File: src/rtl/serial_lane_scheduler_pkg.sv
// ============================================================================
// Module   : serial_lane_scheduler_pkg
// Brief    : Shared constants for the two-lane serial scheduler.
// Revision : 1.0 - initial release
// ============================================================================
`default_nettype none

package serial_lane_scheduler_pkg;

  localparam logic [0:0] ST_IDLE = 1'b0;
  localparam logic [0:0] ST_SEND = 1'b1;

  localparam logic [7:0] IDLE_SYM_DEFAULT = 8'hBC;

  localparam logic LANE0 = 1'b0;
  localparam logic LANE1 = 1'b1;

endpackage

`default_nettype wire

File: src/rtl/serial_lane_scheduler_rr_arbiter2.sv
// ============================================================================
// Module   : rr_arbiter2
// Brief    : Two-lane round-robin arbiter with a per-lane burst limit.
// Revision : 1.0 - initial release
// ============================================================================
`default_nettype none

module rr_arbiter2
  import serial_lane_scheduler_pkg::*;
#(
  parameter int MAX_BURST = 4,
  parameter int BW        = $clog2(MAX_BURST + 1)
) (
  input  logic          clk_i,
  input  logic          rst_ni,
  input  logic          elig0_i,
  input  logic          elig1_i,
  input  logic          decide_i,
  output logic          grant0_o,
  output logic          grant1_o,
  output logic          last_grant_o,
  output logic [BW-1:0] burst_cnt_o
);

  logic          last_q, last_d;
  logic [BW-1:0] burst_q, burst_d;
  logic          w_g0, w_g1, w_sel;

  // A zero burst count means the previous decision granted nothing.
  always_comb begin
    w_sel = last_q;
    w_g0  = 1'b0;
    w_g1  = 1'b0;
    if (elig0_i && elig1_i) begin
      if (burst_q == '0)
        w_sel = ~last_q;
      else if (burst_q < BW'(MAX_BURST))
        w_sel = last_q;
      else
        w_sel = ~last_q;
      w_g0 = (w_sel == LANE0);
      w_g1 = (w_sel == LANE1);
    end else begin
      w_g0 = elig0_i;
      w_g1 = elig1_i;
    end
  end

  always_comb begin
    last_d  = last_q;
    burst_d = burst_q;
    if (decide_i) begin
      if (w_g0 || w_g1) begin
        if (w_g1 != last_q) begin
          last_d  = w_g1;
          burst_d = BW'(1);
        end else if (burst_q < BW'(MAX_BURST)) begin
          burst_d = burst_q + BW'(1);
        end
      end else begin
        burst_d = '0;
      end
    end
  end

  always_ff @(posedge clk_i or negedge rst_ni) begin
    if (!rst_ni) begin
      last_q  <= LANE1;
      burst_q <= '0;
    end else begin
      last_q  <= last_d;
      burst_q <= burst_d;
    end
  end

  assign grant0_o     = decide_i & w_g0;
  assign grant1_o     = decide_i & w_g1;
  assign last_grant_o = last_q;
  assign burst_cnt_o  = burst_q;

endmodule

`default_nettype wire

File: src/rtl/serial_lane_scheduler.sv
// ============================================================================
// Module   : serial_lane_scheduler
// Brief    : Shares one MSB-first serial lane between two FIFOs, idle-filling.
// Revision : 1.0 - initial release
// ============================================================================
`default_nettype none

module serial_lane_scheduler
  import serial_lane_scheduler_pkg::*;
#(
  parameter int                   DATA_SIZE = 8,
  parameter logic [DATA_SIZE-1:0] IDLE_SYM  = DATA_SIZE'(IDLE_SYM_DEFAULT),
  parameter int                   MAX_BURST = 4
) (
  input  logic                 clk,
  input  logic                 reset,
  input  logic [DATA_SIZE-1:0] in0,
  input  logic [DATA_SIZE-1:0] in1,
  input  logic                 fifo_empty0,
  input  logic                 fifo_empty1,
  input  logic                 fifo0_almost_empty,
  input  logic                 fifo1_almost_empty,
  input  logic                 fifo_up0_almostfull,
  input  logic                 fifo_up1_almostfull,
  output logic                 pop_0,
  output logic                 pop_1,
  output logic                 ser_out,
  output logic                 ser_valid,
  output logic                 lane_id,
  output logic                 frame_start
);

  localparam int             CW     = $clog2(DATA_SIZE);
  localparam int             BW     = $clog2(MAX_BURST + 1);
  localparam logic [CW-1:0]  LAST   = CW'(DATA_SIZE - 1);
  localparam logic [CW-1:0]  DECIDE = CW'(DATA_SIZE - 2);

  logic [CW-1:0]        bit_cnt_q, bit_cnt_d;
  logic [0:0]           state_q, state_d;
  logic [DATA_SIZE-1:0] shreg_q, shreg_d;
  logic                 ser_valid_q, ser_valid_d;
  logic                 lane_id_q, lane_id_d;

  logic          w_decide, w_load;
  logic          w_elig0, w_elig1;
  logic          w_grant0, w_grant1, w_last_grant;
  logic [BW-1:0] w_burst_cnt_unused;

  assign w_decide = (bit_cnt_q == DECIDE);
  assign w_load   = (bit_cnt_q == LAST);
  assign w_elig0  = ~fifo_empty0 & ~fifo0_almost_empty & ~fifo_up0_almostfull;
  assign w_elig1  = ~fifo_empty1 & ~fifo1_almost_empty & ~fifo_up1_almostfull;

  rr_arbiter2 #(
    .MAX_BURST (MAX_BURST),
    .BW        (BW)
  ) u_arb (
    .clk_i        (clk),
    .rst_ni       (reset),
    .elig0_i      (w_elig0),
    .elig1_i      (w_elig1),
    .decide_i     (w_decide),
    .grant0_o     (w_grant0),
    .grant1_o     (w_grant1),
    .last_grant_o (w_last_grant),
    .burst_cnt_o  (w_burst_cnt_unused)
  );

  always_ff @(posedge clk or negedge reset) begin
    if (!reset) state_q <= ST_IDLE;
    else        state_q <= state_d;
  end

  always_comb begin
    state_d = state_q;
    if (w_decide)
      state_d = (w_elig0 | w_elig1) ? ST_SEND : ST_IDLE;
  end

  // Pops are gated by reset so a held reset never strobes the FIFOs.
  always_comb begin
    pop_0 = reset & w_grant0;
    pop_1 = reset & w_grant1;
  end

  // After a decision, last_grant already names the lane whose word is arriving.
  always_comb begin
    bit_cnt_d   = (bit_cnt_q == LAST) ? '0 : bit_cnt_q + CW'(1);
    shreg_d     = {shreg_q[DATA_SIZE-2:0], 1'b0};
    ser_valid_d = ser_valid_q;
    lane_id_d   = lane_id_q;
    if (w_load) begin
      if (state_q == ST_SEND) begin
        shreg_d     = w_last_grant ? in1 : in0;
        ser_valid_d = 1'b1;
        lane_id_d   = w_last_grant;
      end else begin
        shreg_d     = IDLE_SYM;
        ser_valid_d = 1'b0;
        lane_id_d   = LANE0;
      end
    end
  end

  always_ff @(posedge clk or negedge reset) begin
    if (!reset) begin
      bit_cnt_q   <= '0;
      shreg_q     <= IDLE_SYM;
      ser_valid_q <= 1'b0;
      lane_id_q   <= LANE0;
    end else begin
      bit_cnt_q   <= bit_cnt_d;
      shreg_q     <= shreg_d;
      ser_valid_q <= ser_valid_d;
      lane_id_q   <= lane_id_d;
    end
  end

  assign ser_out     = shreg_q[DATA_SIZE-1];
  assign ser_valid   = ser_valid_q;
  assign lane_id     = lane_id_q;
  assign frame_start = (bit_cnt_q == '0);

endmodule

`default_nettype wire

File: config.mk
export PLATFORM = ihp-sg13g2
export DESIGN_NAME = serial_lane_scheduler
export DESIGN_NICKNAME = d
export VERILOG_FILES = /design/src/rtl/serial_lane_scheduler_pkg.sv /design/src/rtl/serial_lane_scheduler_rr_arbiter2.sv /design/src/rtl/serial_lane_scheduler.sv
export SDC_FILE = /design/constraint.sdc
export NUM_CORES = 1
export LEC_CHECK = 0
export BUFFER_PORTS_ARGS = -buffer_cell sg13g2_buf_2
export CELL_PAD_IN_SITES_DETAIL_PLACEMENT = 0
export CELL_PAD_IN_SITES_GLOBAL_PLACEMENT = 2
export CORE_MARGIN = 18
export CORE_UTILIZATION = 36
export DETAILED_ROUTE_END_ITERATION = 7
export GPL_TIMING_DRIVEN = 0
export PLACE_DENSITY_LB_ADDON = 0.2
export REMOVE_ABC_BUFFERS = 1
export SYNTH_ARGS = -nofsm -noshare
export SYNTH_HDL_FRONTEND = slang
export SYNTH_HIERARCHICAL = 1
export SYNTH_SLANG_ARGS = --single-unit
File: constraint.sdc
create_clock -name clk -period 2.1 [get_ports clk]
set_clock_uncertainty 0.2 [all_clocks]
set_input_delay 0.105 -clock clk [delete_from_list [all_inputs] [get_ports clk]]
set_output_delay 0.105 -clock clk [all_outputs]
set_load 0.05 [all_outputs]
Word level (Yosys, flattened, before mapping)
Index checks and enable logic that the tools add are counted.
{ "classes": {"add_sub_neg": 2, "order_cmp": 1, "n_eq_ne": 4, "mux": 15, "n_bitwise": 17, "reduce_logical": 6} }
{ "ops": {"columns": ["operator", "count"], "rows": [
  ["8-bit 2-to-1 mux", 3],
  ["3-bit 2-to-1 mux", 4],
  ["1-bit bitwise AND", 8],
  ["1-bit 2-to-1 mux", 8],
  ["1-bit inverter", 8],
  ["3-bit by 1-bit adder with 3-bit output (second input constant)", 2],
  ["3-bit equality test (second input constant)", 2],
  ["3-bit zero test", 2],
  ["3-bit < comparator (second input constant)", 1],
  ["3-bit inequality test (second input constant)", 1],
  ["3-bit AND reduction", 1],
  ["2-bit AND reduction", 1],
  ["1-bit logical AND", 1],
  ["1-bit logical OR", 1],
  ["1-bit inequality test", 1],
  ["1-bit OR", 1]
]} }
{ "totals": {"ff_bits": 18, "input_bits": 24, "elab_cells": 52} }

Logic depth before layout (Yosys ltp)
Gate-level depths: netlist (run 1).
{ "depth": {"depth_word": 10, "depth_mapped": 6, "ltp_nobuf": 6} }

Modules after synthesis
The synthesis (run 1) kept the hierarchy.
{ "by_module_without_submodules": {"columns": ["mod", "n_inst", "cells_each", "area_each_um2", "seq_area_each_um2"], "rows": [
  ["serial_lane_scheduler", 1, 66, 1282.8, 685.8],
  ["rr_arbiter2", 1, 40, 533.4, 196.0]
]} }

Worst setup path after synthesis (run 1)
OpenSTA, ideal clock, no wires.
{ "synth_timing": {"kind": "register to output", "from": "register bit_cnt_q[0]", "to": "output port pop_1", "arrival_ps": 830, "slack_ps": 965, "stages_incl_launch_ff": 6, "path_buffers": 0, "cell_sequence": "dfrbpq_1 inv_1 and3_1 nand2_1 a21oi_1 and2_1"} }
{ "synth_via": {"elab_chain_len": 3} }
{ "synth_lines": {"columns": ["item", "line_no", "source"], "rows": [
  ["start, declared", "serial_lane_scheduler.sv:38", "logic [CW-1:0] bit_cnt_q, bit_cnt_d;"],
  ["start signal, assigned", "serial_lane_scheduler.sv:112", "bit_cnt_q <= bit_cnt_d;"],
  ["3-bit equality test", "serial_lane_scheduler.sv:49", "assign w_decide = (bit_cnt_q == DECIDE);"],
  ["named net w_decide", "serial_lane_scheduler.sv:44", "logic w_decide, w_load;"],
  ["1-bit bitwise AND", "serial_lane_scheduler_rr_arbiter2.sv:77", "assign grant1_o = decide_i & w_g1;"],
  ["named net w_grant1", "serial_lane_scheduler.sv:46", "logic w_grant0, w_grant1, w_last_grant;"],
  ["1-bit bitwise AND", "serial_lane_scheduler.sv:83", "pop_1 = reset & w_grant1;"],
  ["end, declared", "serial_lane_scheduler.sv:26", "output logic pop_1,"]
]} }
The timed path passes the listed nets, and every way through them passes these cells.

Worst setup path in the final report (run 1)
{ "layout_timing": {"from": "register u_arb.last_q, in the netlist u_arb/last_grant_o", "to": "register shreg_q[4]"} }
{ "layout_via": {"elab_chain_len": 3} }
{ "layout_lines": {"columns": ["item", "line_no", "source"], "rows": [
  ["start, declared", "serial_lane_scheduler_rr_arbiter2.sv:25", "logic last_q, last_d;"],
  ["start signal, assigned", "serial_lane_scheduler_rr_arbiter2.sv:71", "last_q <= last_d;"],
  ["8-bit 2-to-1 mux", "serial_lane_scheduler.sv:94", "shreg_d = w_last_grant ? in1 : in0;"],
  ["8-bit 2-to-1 mux", "serial_lane_scheduler.sv:93", "if (state_q == ST_SEND) begin"],
  ["8-bit 2-to-1 mux", "serial_lane_scheduler.sv:92", "if (w_load) begin"],
  ["end signal, assigned", "serial_lane_scheduler.sv:113", "shreg_q <= shreg_d;"],
  ["end, declared", "serial_lane_scheduler.sv:40", "logic [DATA_SIZE-1:0] shreg_q, shreg_d;"]
]} }
No other way between the ends.
A chain may end at the register's enable or synchronous reset.

==> impl_metrics.tcl, run 1 <==
set metrics [dict create \
    run_status "finished, final reports clean" \
    drive_gt1_share_pct 23.9 \
    clkSinkCount 18 \
    worst_ir_drop_vdd_uv 1920 \
    synth-seq-area-share_pct 48.6 \
    postSynthCellCount 106 \
    drt-vias-per-instance 5.33 \
    totalNegativeSetupSlack_ns 0 \
    hold_class "in -> reg" \
    cts-htree-levels 2 \
    startpoint_type "flip-flop" \
    relSlewSlack_pct 80.9 \
    clock_path_buffers 2 \
    netlist_area_sq_um 1820 \
    grt.overflow.total 0 \
    power_leakage_uw 0.166 \
    largest_net_degree_at_the_start_of_global_routing 9 \
    power_density_nw_per_um2 342 \
    avgRoutedWirePerCell_um 21.5 \
    report.final.slew_viol_count 0 \
    dieHeight_um 107 \
    ant_nets 0 \
    critPathKind "reg -> reg" \
    route.vias.total 848 \
    critical_path_peak_fanout 8 \
    worstHoldStart "in0[5]" \
    clock_latency_ns 0.18 \
    gp_congestion 0.494 \
    syn_to_final_growth_pct 28.5 \
    critPathLaunch "u_arb/last_grant_o" \
    drt_iter0_markers 31 \
    first_pass_iteration_count_of_the_detailed_router 4 \
    yosys_register_bits 18 \
    synth_area_per_cell_sq_um 17.1 \
    timing_hold_violations_final 0 \
    grt_pass1_vias 874 \
    synth_cell_types 24 \
    cts_tree "done" \
    first_pass_grt_wire_length_mm 5.41 \
    cp-end-kind "flip-flop" \
    fanout_violations 0 \
    tritoncts.num_buffers 5 \
    die_area_sq_um 11500 \
    yosys_warnings 4 \
    post_cts.repair.setup_buffers 0 \
    clk_pin_slew_ns 0.04 \
    detailed_place_hpwl_mm 2.58 \
    diodes 0 \
    tightest_slew_ns 0.480 \
    dp.cells 140 \
    cts-root-buf "buf_4" \
    post-route-min-period_ns 1.75 \
    antenna_found_initial 0 \
    final-instance-count-excl-fill 159 \
    i_o_buffers 29 \
    final_nets 183 \
    fillerInstances 297 \
    core_area_sq_um 4800 \
    setup_repair_after_global_routing_missed_its_margin "false" \
    grt_usage_pct 4.44 \
    drc_errors_left 0 \
    num_io_pins 30 \
    report.final.setup_viol 0 \
    detail_route.wirelength_mm 3.42 \
    achievable-frequency_ghz 0.572 \
    worst_ep_arrival_time_ns 1.62 \
    post-route-period-util_pct 83.2 \
    critical_path_required_ns 1.97 \
    initial_core_utilization_pct 37.8 \
    rows 18 \
    final_util_pct 48.6 \
    die_x_um 107 \
    number_of_maximum_capacitance_violations 0 \
    reg2reg_from "u_arb/last_grant_o" \
    n_tap_cell 0 \
]
## final timing paths
path	end	slack, ns	cells past startpoint
setup reg to reg	shreg_q[4]	0.35	7
hold / removal	shreg_q[5]	0.006	4
max in group asynchronous	shreg_q[5]	1.34	3
setup / recovery	shreg_q[4]	0.35	7
hold reg to reg	shreg_q[6]	0.05	1
min in group asynchronous	state_q	0.06	2
## stage by stage
| stage | total power [uW] | worst slack (ns) | hold WS, ns | instance area [sq um] |
|---|---|---|---|---|
| CTS | 805 | 0.336 | 0.00117 | 2330 |
| global route | 832 | 0.229 | 0.00439 | 2330 |
| global placement | 602 | 0.650 | 0.0413 | 2000 |
| detailed placement | 610 | 0.656 | 0.0438 | 2050 |
| floorplan | 567 | 0.868 | 0.00201 | 1730 |
| finish | 797 | 0.353 | 0.00583 | 2330 |
## flip-flops by register name, summed over array words and instances (netlist names)
register,flops
u_arb/last_grant_o,1
ser_valid,1
bit_cnt_q,3
shreg_q,8
lane_id,1
u_arb/burst_cnt_o,3
state_q,1
## synth_stat cells
cell type | count | area [sq um]
a21o_1 | 4 | 50.8
a21oi_1 | 7 | 63.5
a221oi_1 | 2 | 29.0
a22oi_1 | 1 | 10.8
and2_1 | 3 | 27.2
and3_1 | 1 | 12.7
buf_16 | 1 | 45.4
buf_4 | 1 | 14.5
buf_8 | 1 | 23.6
dfrbpq_1 | 18 | 882
inv_1 | 6 | 32.7
mux2_1 | 6 | 109
nand2_1 | 12 | 87.1
nand2b_1 | 7 | 63.5
nand3_1 | 5 | 45.4
nor2_1 | 1 | 7.26
nor2_2 | 2 | 21.8
nor2b_1 | 3 | 27.2
nor3_1 | 6 | 54.4
nor3_2 | 2 | 32.7
o21ai_1 | 11 | 99.8
or2_1 | 2 | 18.1
xnor2_1 | 3 | 43.5
xor2_1 | 1 | 14.5
## layout make-up
cell class                 count  area [sq um]  share of cell area (%)
multi-input combinational     79           818                    35.1
sequential                    18           882                    37.8
timing repair buffer          49           517                    22.2
inverter                       6          32.7                    1.40
clock inverter                 2          10.9                   0.467
clock buffer                   5          72.6                    3.11
## critical path: stages (launching register included)
cell	delay, ns
dfrbpq_1	0.24
inv_1	0.05
buf_1	0.17
buf_1	0.22
mux2_1	0.20
dlygate4sd3_1	0.38
nor3_1	0.08
a21o_1	0.09
## routing by layer
metal   part of all wire, %  track usage, %  routed length (um)  vias up
Metal1                    -               -                   -      485
Metal2                   53            10.6                1800      358
Metal3                   47            7.52                1610        5
Metal4                 0.29               0                  10        0
Metal5                    0               0                   0        -
## kinds of logic after synthesis
kind of cell / share of synthesized area (%)
XOR/XNOR: 3.20
multiplexers: 5.99
buffers and inverters: 6.39
AO/OA/AOI/OAI: 14.0
AND/OR/NAND/NOR: 21.9
flip-flops: 48.6
## report_power, final
group          internal, uW  switching [uW]  total [uW]
Clock                  90.2            77.6         168
Combinational          78.1            57.0         135
Sequential              483            11.1         494
## timing repair
action | CTS | global route
endpoints found under the hold margin | 7 | 0
hold buffers | 12 | 0
gates resized for setup | 0 | 0
## cells in the final DEF, fill, tap and decap left out, drive strengths merged
| cell | synthesis | routed |
|---|---|---|
| and2 | 3 | 3 |
| nor2 | 3 | 3 |
| a21oi | 7 | 7 |
| dlygate4sd3 | 0 | 12 |
| nand3 | 5 | 5 |
| nand2b | 7 | 7 |
| xnor2 | 3 | 3 |
| o21ai | 11 | 11 |
| xor2 | 1 | 1 |
| and3 | 1 | 1 |
| nor3 | 8 | 8 |
| nor2b | 3 | 3 |
| mux2 | 6 | 6 |
| a22oi | 1 | 1 |
| nand2 | 12 | 12 |
| a221oi | 2 | 2 |
| buf | 3 | 42 |
| or2 | 2 | 2 |
| inv | 6 | 8 |
| dfrbpq | 18 | 18 |
| a21o | 4 | 4 |
Power figures use the tool's default switching activity.
==> inputs of run 2 (changes only) <==
--- a/config.mk
+++ b/config.mk
@@ -9,7 +9,7 @@
 export CELL_PAD_IN_SITES_DETAIL_PLACEMENT = 0
 export CELL_PAD_IN_SITES_GLOBAL_PLACEMENT = 2
 export CORE_MARGIN = 18
-export CORE_UTILIZATION = 36
+export CORE_UTILIZATION = 34
 export DETAILED_ROUTE_END_ITERATION = 7
 export GPL_TIMING_DRIVEN = 0
 export PLACE_DENSITY_LB_ADDON = 0.2
==> constraint.sdc (replaced) <==
create_clock -name clk -period 1.82 [get_ports clk]
set_clock_uncertainty 0.2 [all_clocks]
set_input_delay 0.091 -clock clk [delete_from_list [all_inputs] [get_ports clk]]
set_output_delay 0.091 -clock clk [all_outputs]
set_load 0.05 [all_outputs]
==> impl_metrics.tcl, run 2 (synthesis gave the netlist of run 1 again) <==
set metrics [dict create \
    wl_metal4_um 33 \
    timing_hold_violations_final 0 \
    die_area_sq_um 11900 \
    relSlewSlack_pct 81.2 \
    cts-root-buf "buf_4" \
    largest_reg_flops 8 \
    combinationalPowerShare_pct 18.0 \
    critical_path_required_ns 1.68 \
    internal_power_uw 761 \
    reg2reg_from "u_arb/last_grant_o" \
    drc_errors_left 0 \
    dieHeight_um 109 \
    totalPowerFinal_uw 930 \
    avgRoutedWirePerCell_um 21.0 \
    largest_net_degree_at_the_start_of_global_routing 9 \
    worst_ir_drop_vdd_uv 1890 \
    number_of_maximum_capacitance_violations 0 \
    seqCellArea_sq_um 882 \
    detailed_place_hpwl_mm 2.52 \
    clock_path_buffers 2 \
    report.final.slew_viol_count 0 \
    cts-htree-levels 2 \
    first_pass_iteration_count_of_the_detailed_router 4 \
    mostFrequentLayoutCell "buf_2" \
    post-route-min-period_ns 1.70 \
    hold_path_end "u_arb/last_grant_o" \
    registers.top_by_ff_count "shreg_q" \
    drt-vias-per-instance 5.39 \
    hold_class "in -> reg" \
    detail_route.wirelength_mm 3.39 \
    startpoint_type "flip-flop" \
    fillerInstances 330 \
    syn_to_final_growth_pct 30.4 \
    setup_repair_after_global_routing_missed_its_margin "false" \
    grt_pass1_vias 933 \
    run_status "finished, final reports clean" \
    swShare_pct 18.1 \
    totalNegativeSetupSlack_ns 0 \
    route.vias.total 868 \
    cts_tree "done" \
    post-route-period-util_pct 93.4 \
    commonest_cells_after_routing_fill_and_taps_aside "30 x buf_2, 18 x dfrbpq_1, 14 x dlygate4sd3_1" \
    die_x_um 109 \
    critical_path_peak_fanout 8 \
    core_area_sq_um 5210 \
    worstHoldStart "fifo_up0_almostfull" \
    worstReg2RegEnd "shreg_q[4]" \
    power_leakage_uw 0.189 \
    grt_usage_pct 4.24 \
    clkPwrFrac_pct 20.7 \
    i_o_buffers 29 \
    worst_ep_arrival_time_ns 1.57 \
    cp-end-kind "flip-flop" \
    diodes 0 \
    gp_congestion 0.500 \
    initial_core_utilization_pct 34.9 \
    antenna_found_initial 0 \
    clkSinkCount 18 \
    tightest_slew_ns 0.471 \
    multiInputGateArea_sq_um 818 \
    critPathKind "reg -> reg" \
    num_io_pins 30 \
    tritoncts.num_buffers 5 \
    worst-r2r-setup-slack_ns 0.12 \
    clk_pin_slew_ns 0.04 \
    n_tap_cell 0 \
    worstHoldPathCells 4 \
    power.net_switching_uw 169 \
    drive_gt1_share_pct 24.2 \
    achievable-frequency_ghz 0.588 \
    clock_latency_ns 0.18 \
    final_nets 185 \
    metal3RoutedLength_mm 1.45 \
    power_frac_seq_pct 61.3 \
    report.final.setup_viol 0 \
    grt.overflow.total 0 \
    drt_iter0_markers 16 \
    power_density_nw_per_um2 393 \
    rows 19 \
    ant_nets 0 \
    first_pass_grt_wire_length_mm 5.64 \
    ff2ff_path_depth 7 \
    fanout_violations 0 \
    route.layer.metal2.wl_mm 1.91 \
]
[run 2: metal layers]
| layer | vias to the layer above | track usage [%] | part of all wire, % |
|---|---|---|---|
| Metal1 | 489 | - | - |
| Metal2 | 365 | 10.6 | 56 |
| Metal3 | 14 | 6.86 | 43 |
| Metal4 | 0 | 0 | 0.97 |
| Metal5 | - | 0 | 0 |
[run 2: repair_timing]
action / CTS / global route
setup buffers: 0 / 0
hold buffers: 14 / 0
resized for setup: 0 / 1
endpoints found under the hold margin: 7 / 0
endpoints found under the setup margin: 0 / 2
[run 2: final cells by class]
cell class              count  share of cell area (%)
flip-flops and latches     18                    37.2
multi-input cells          79                    34.6
repair buffers             51                    23.3
clock buffers               5                    3.07
inverters                   6                    1.38
clock inverters             2                   0.460
[run 2: metrics by stage]
stage          worst slack, ns  util (%)  instances  instance area [sq um]  hold slack [ns]
4_1_cts                 0.0441      45.5        161                   2370          0.00774
3_5_place_dp             0.436      39.5        140                   2050           0.0545
3_3_place_gp             0.393      38.3        132                   2000           0.0383
5_1_grt                 0.0136      45.5        161                   2370           0.0226
2_1_floorplan            0.588         -        103                   1730          -0.0120
6_report                 0.120      45.5        161                   2370           0.0159
[run 2: how the worst max path moves through the flow]
| stage | startpoint | slack, ns | endpoint | cells past startpoint |
|---|---|---|---|---|
| after CTS | u_arb/last_grant_o | 0.04 | shreg_q[4] | 7 |
| after floorplan | bit_cnt_q[0] | 0.59 | shreg_q[3] | 3 |
| after global placement | bit_cnt_q[0] | 0.39 | shreg_q[4] | 3 |
| after detailed placement | u_arb/last_grant_o | 0.44 | shreg_q[3] | 6 |
| after global routing | u_arb/last_grant_o | 0.01 | shreg_q[4] | 7 |
| final | u_arb/last_grant_o | 0.12 | shreg_q[4] | 7 |
[run 2: power by group through the flow]
stage	clock, uW	sequential (uW)	combinational, uW
finish	193	570	168
global route	218	572	183
CTS	200	570	167
detailed placement	0	576	128
global placement	0	575	120
floorplan	0	578	76.6
[run 2: critical path: stages (launching register included)]
cell and delay [ns]:
dfrbpq_1 0.24, inv_1 0.05, buf_1 0.18, buf_2 0.18, mux2_1 0.17, dlygate4sd3_1 0.38
nor3_1 0.08, a21o_1 0.09
==> inputs of run 3 (changes only) <==
--- a/config.mk
+++ b/config.mk
@@ -8,7 +8,6 @@
 export BUFFER_PORTS_ARGS = -buffer_cell sg13g2_buf_2
 export CELL_PAD_IN_SITES_DETAIL_PLACEMENT = 0
 export CELL_PAD_IN_SITES_GLOBAL_PLACEMENT = 2
-export CORE_MARGIN = 18
 export CORE_UTILIZATION = 34
 export DETAILED_ROUTE_END_ITERATION = 7
 export GPL_TIMING_DRIVEN = 0
==> constraint.sdc (replaced) <==
create_clock -name clk -period 1.82 [get_ports clk]
set_clock_uncertainty 0.2 [all_clocks]
set_input_delay 0.091 -clock clk [delete_from_list [all_inputs] [get_ports clk]]
set_output_delay 0.091 -clock clk [all_outputs]
set_load 0.02 [all_outputs]
==> impl_metrics.tcl, run 3 (synthesis gave the netlist of run 1 again) <==
set metrics [dict create \
    dp_worst_setup_slack_ns 0.457 \
    tightest_slew_ns 0.476 \
    route.vias.total 897 \
    commonest_cells_after_routing_fill_and_taps_aside "30 x buf_2, 18 x dfrbpq_1, 14 x dlygate4sd3_1" \
    drive_gt1_share_pct 24.2 \
    first_pass_iteration_count_of_the_detailed_router 4 \
    post-route-min-period_ns 1.67 \
    final_ws_setup_ns 0.148 \
    drc_errors_left 0 \
    detailed_place_hpwl_mm 2.57 \
    dieHeight_um 108 \
    i_o_buffers 29 \
    avgRoutedWirePerCell_um 21.2 \
    clock_latency_ns 0.18 \
    cp-end-kind "flip-flop" \
    gp_congestion 0.511 \
    power_density_nw_per_um2 389 \
    grt_pass1_vias 961 \
    totalNegativeSetupSlack_ns 0 \
    worstHoldStart "fifo_up0_almostfull" \
    hold_class "in -> reg" \
    worst-r2r-setup-slack_ns 0.15 \
    largest_net_degree_at_the_start_of_global_routing 9 \
    antenna_found_initial 0 \
    setup_repair_after_global_routing_missed_its_margin "false" \
    report.final.slew_viol_count 0 \
    relSlewSlack_pct 81.0 \
    syn_to_final_growth_pct 30.4 \
    final.hold.worst_slack_ns 0.00466 \
    ant_nets 0 \
    first_pass_grt_wire_length_mm 5.64 \
    critical_path_peak_fanout 8 \
    cts-htree-levels 2 \
    timing_hold_violations_final 0 \
    fanout_violations 0 \
    power_leakage_uw 0.172 \
    clock_path_buffers 2 \
    core_area_sq_um 4930 \
    ff2ff_path_depth 7 \
    worstHoldPathCells 4 \
    largest_reg_flops 8 \
    critical_path_required_ns 1.69 \
    top_layer_used "Metal4" \
    achievable-frequency_ghz 0.598 \
    report.final.setup_viol 0 \
    worstReg2RegEnd "shreg_q[4]" \
    hold_path_end "u_arb/last_grant_o" \
    route.layer.metal2.wl_mm 1.79 \
    n_tap_cell 0 \
    startpoint_type "flip-flop" \
    final_nets 185 \
    critPathKind "reg -> reg" \
    critPathLaunch "u_arb/last_grant_o" \
    grt.overflow.total 0 \
    die_area_sq_um 11700 \
    clk_pin_slew_ns 0.04 \
    reg2reg_from "u_arb/last_grant_o" \
    mostFrequentLayoutCell "buf_2" \
    num_io_pins 30 \
    rows 18 \
    initial_core_utilization_pct 36.8 \
    registers.top_by_ff_count "shreg_q" \
    clkSinkCount 18 \
    worst_ep_arrival_time_ns 1.54 \
    detail_route.wirelength_mm 3.41 \
    diodes 0 \
    grt_usage_pct 4.33 \
    metal3RoutedLength_mm 1.62 \
    post-route-period-util_pct 91.9 \
    run_status "finished, final reports clean" \
    die_x_um 108 \
    drt-vias-per-instance 5.57 \
    tritoncts.num_buffers 5 \
    cts_tree "done" \
    cts-root-buf "buf_4" \
    drt_iter0_markers 32 \
    number_of_maximum_capacitance_violations 0 \
    wl_metal4_um 3 \
    worst_ir_drop_vdd_uv 2440 \
]
-- run 3: cell counts in the layout (fill, tap and decap cells not counted) --
No cell type changed its count.
-- run 3: what timing repair did --
action	in CTS	in global routing
resized for setup	0	1
endpoints found under the setup margin	0	2
setup buffers	0	0
endpoints found under the hold margin	7	0
hold buffers	14	0
-- run 3: power by group --
part / switching, uW / internal (uW) / total (uW)
sequential: 12.5 / 557 / 570
combinational: 61.2 / 100 / 161
clock: 86.9 / 104 / 191
-- run 3: how the worst max path moves through the flow --
stage                             to  slack, ns  depth (start not counted)
after floorplan           shreg_q[3]       0.59                          3
after global placement    shreg_q[3]       0.37                          3
after detailed placement       pop_0       0.46                          7
after CTS                 shreg_q[4]       0.07                          7
after global routing      shreg_q[4]       0.06                          7
final                     shreg_q[4]       0.15                          7
-- run 3: per-stage QoR --
step	power, uW	cells	util (%)	cell area (sq um)
final	922	161	48.0	2370
after global placement	689	132	40.5	2000
after global routing	961	161	48.0	2370
after detailed placement	696	140	41.6	2050
after floorplan	649	103	-	1730
after CTS	927	161	48.0	2370
-- run 3: per-layer routing --
metal   up-vias  global-route usage, %
Metal2      404                   10.4
Metal1      491                      -
Metal3        2                   7.34
Metal5        -                      0
Metal4        0                      0
-- run 3: final cells by class --
class | count | area (sq um)
clock buffers | 5 | 72.6
flip-flops and latches | 18 | 882
multi-input cells | 79 | 818
repair buffers | 51 | 552
inverters | 6 | 32.7
fillers | 310 | 2560
clock inverters | 2 | 10.9
-- run 3: critical path, stage by stage, from the launching register on --
cell and delay [ns]:
dfrbpq_1 0.23, inv_1 0.05, buf_1 0.16, buf_2 0.18, mux2_1 0.18, dlygate4sd3_1 0.38
nor3_1 0.09, a21o_1 0.09
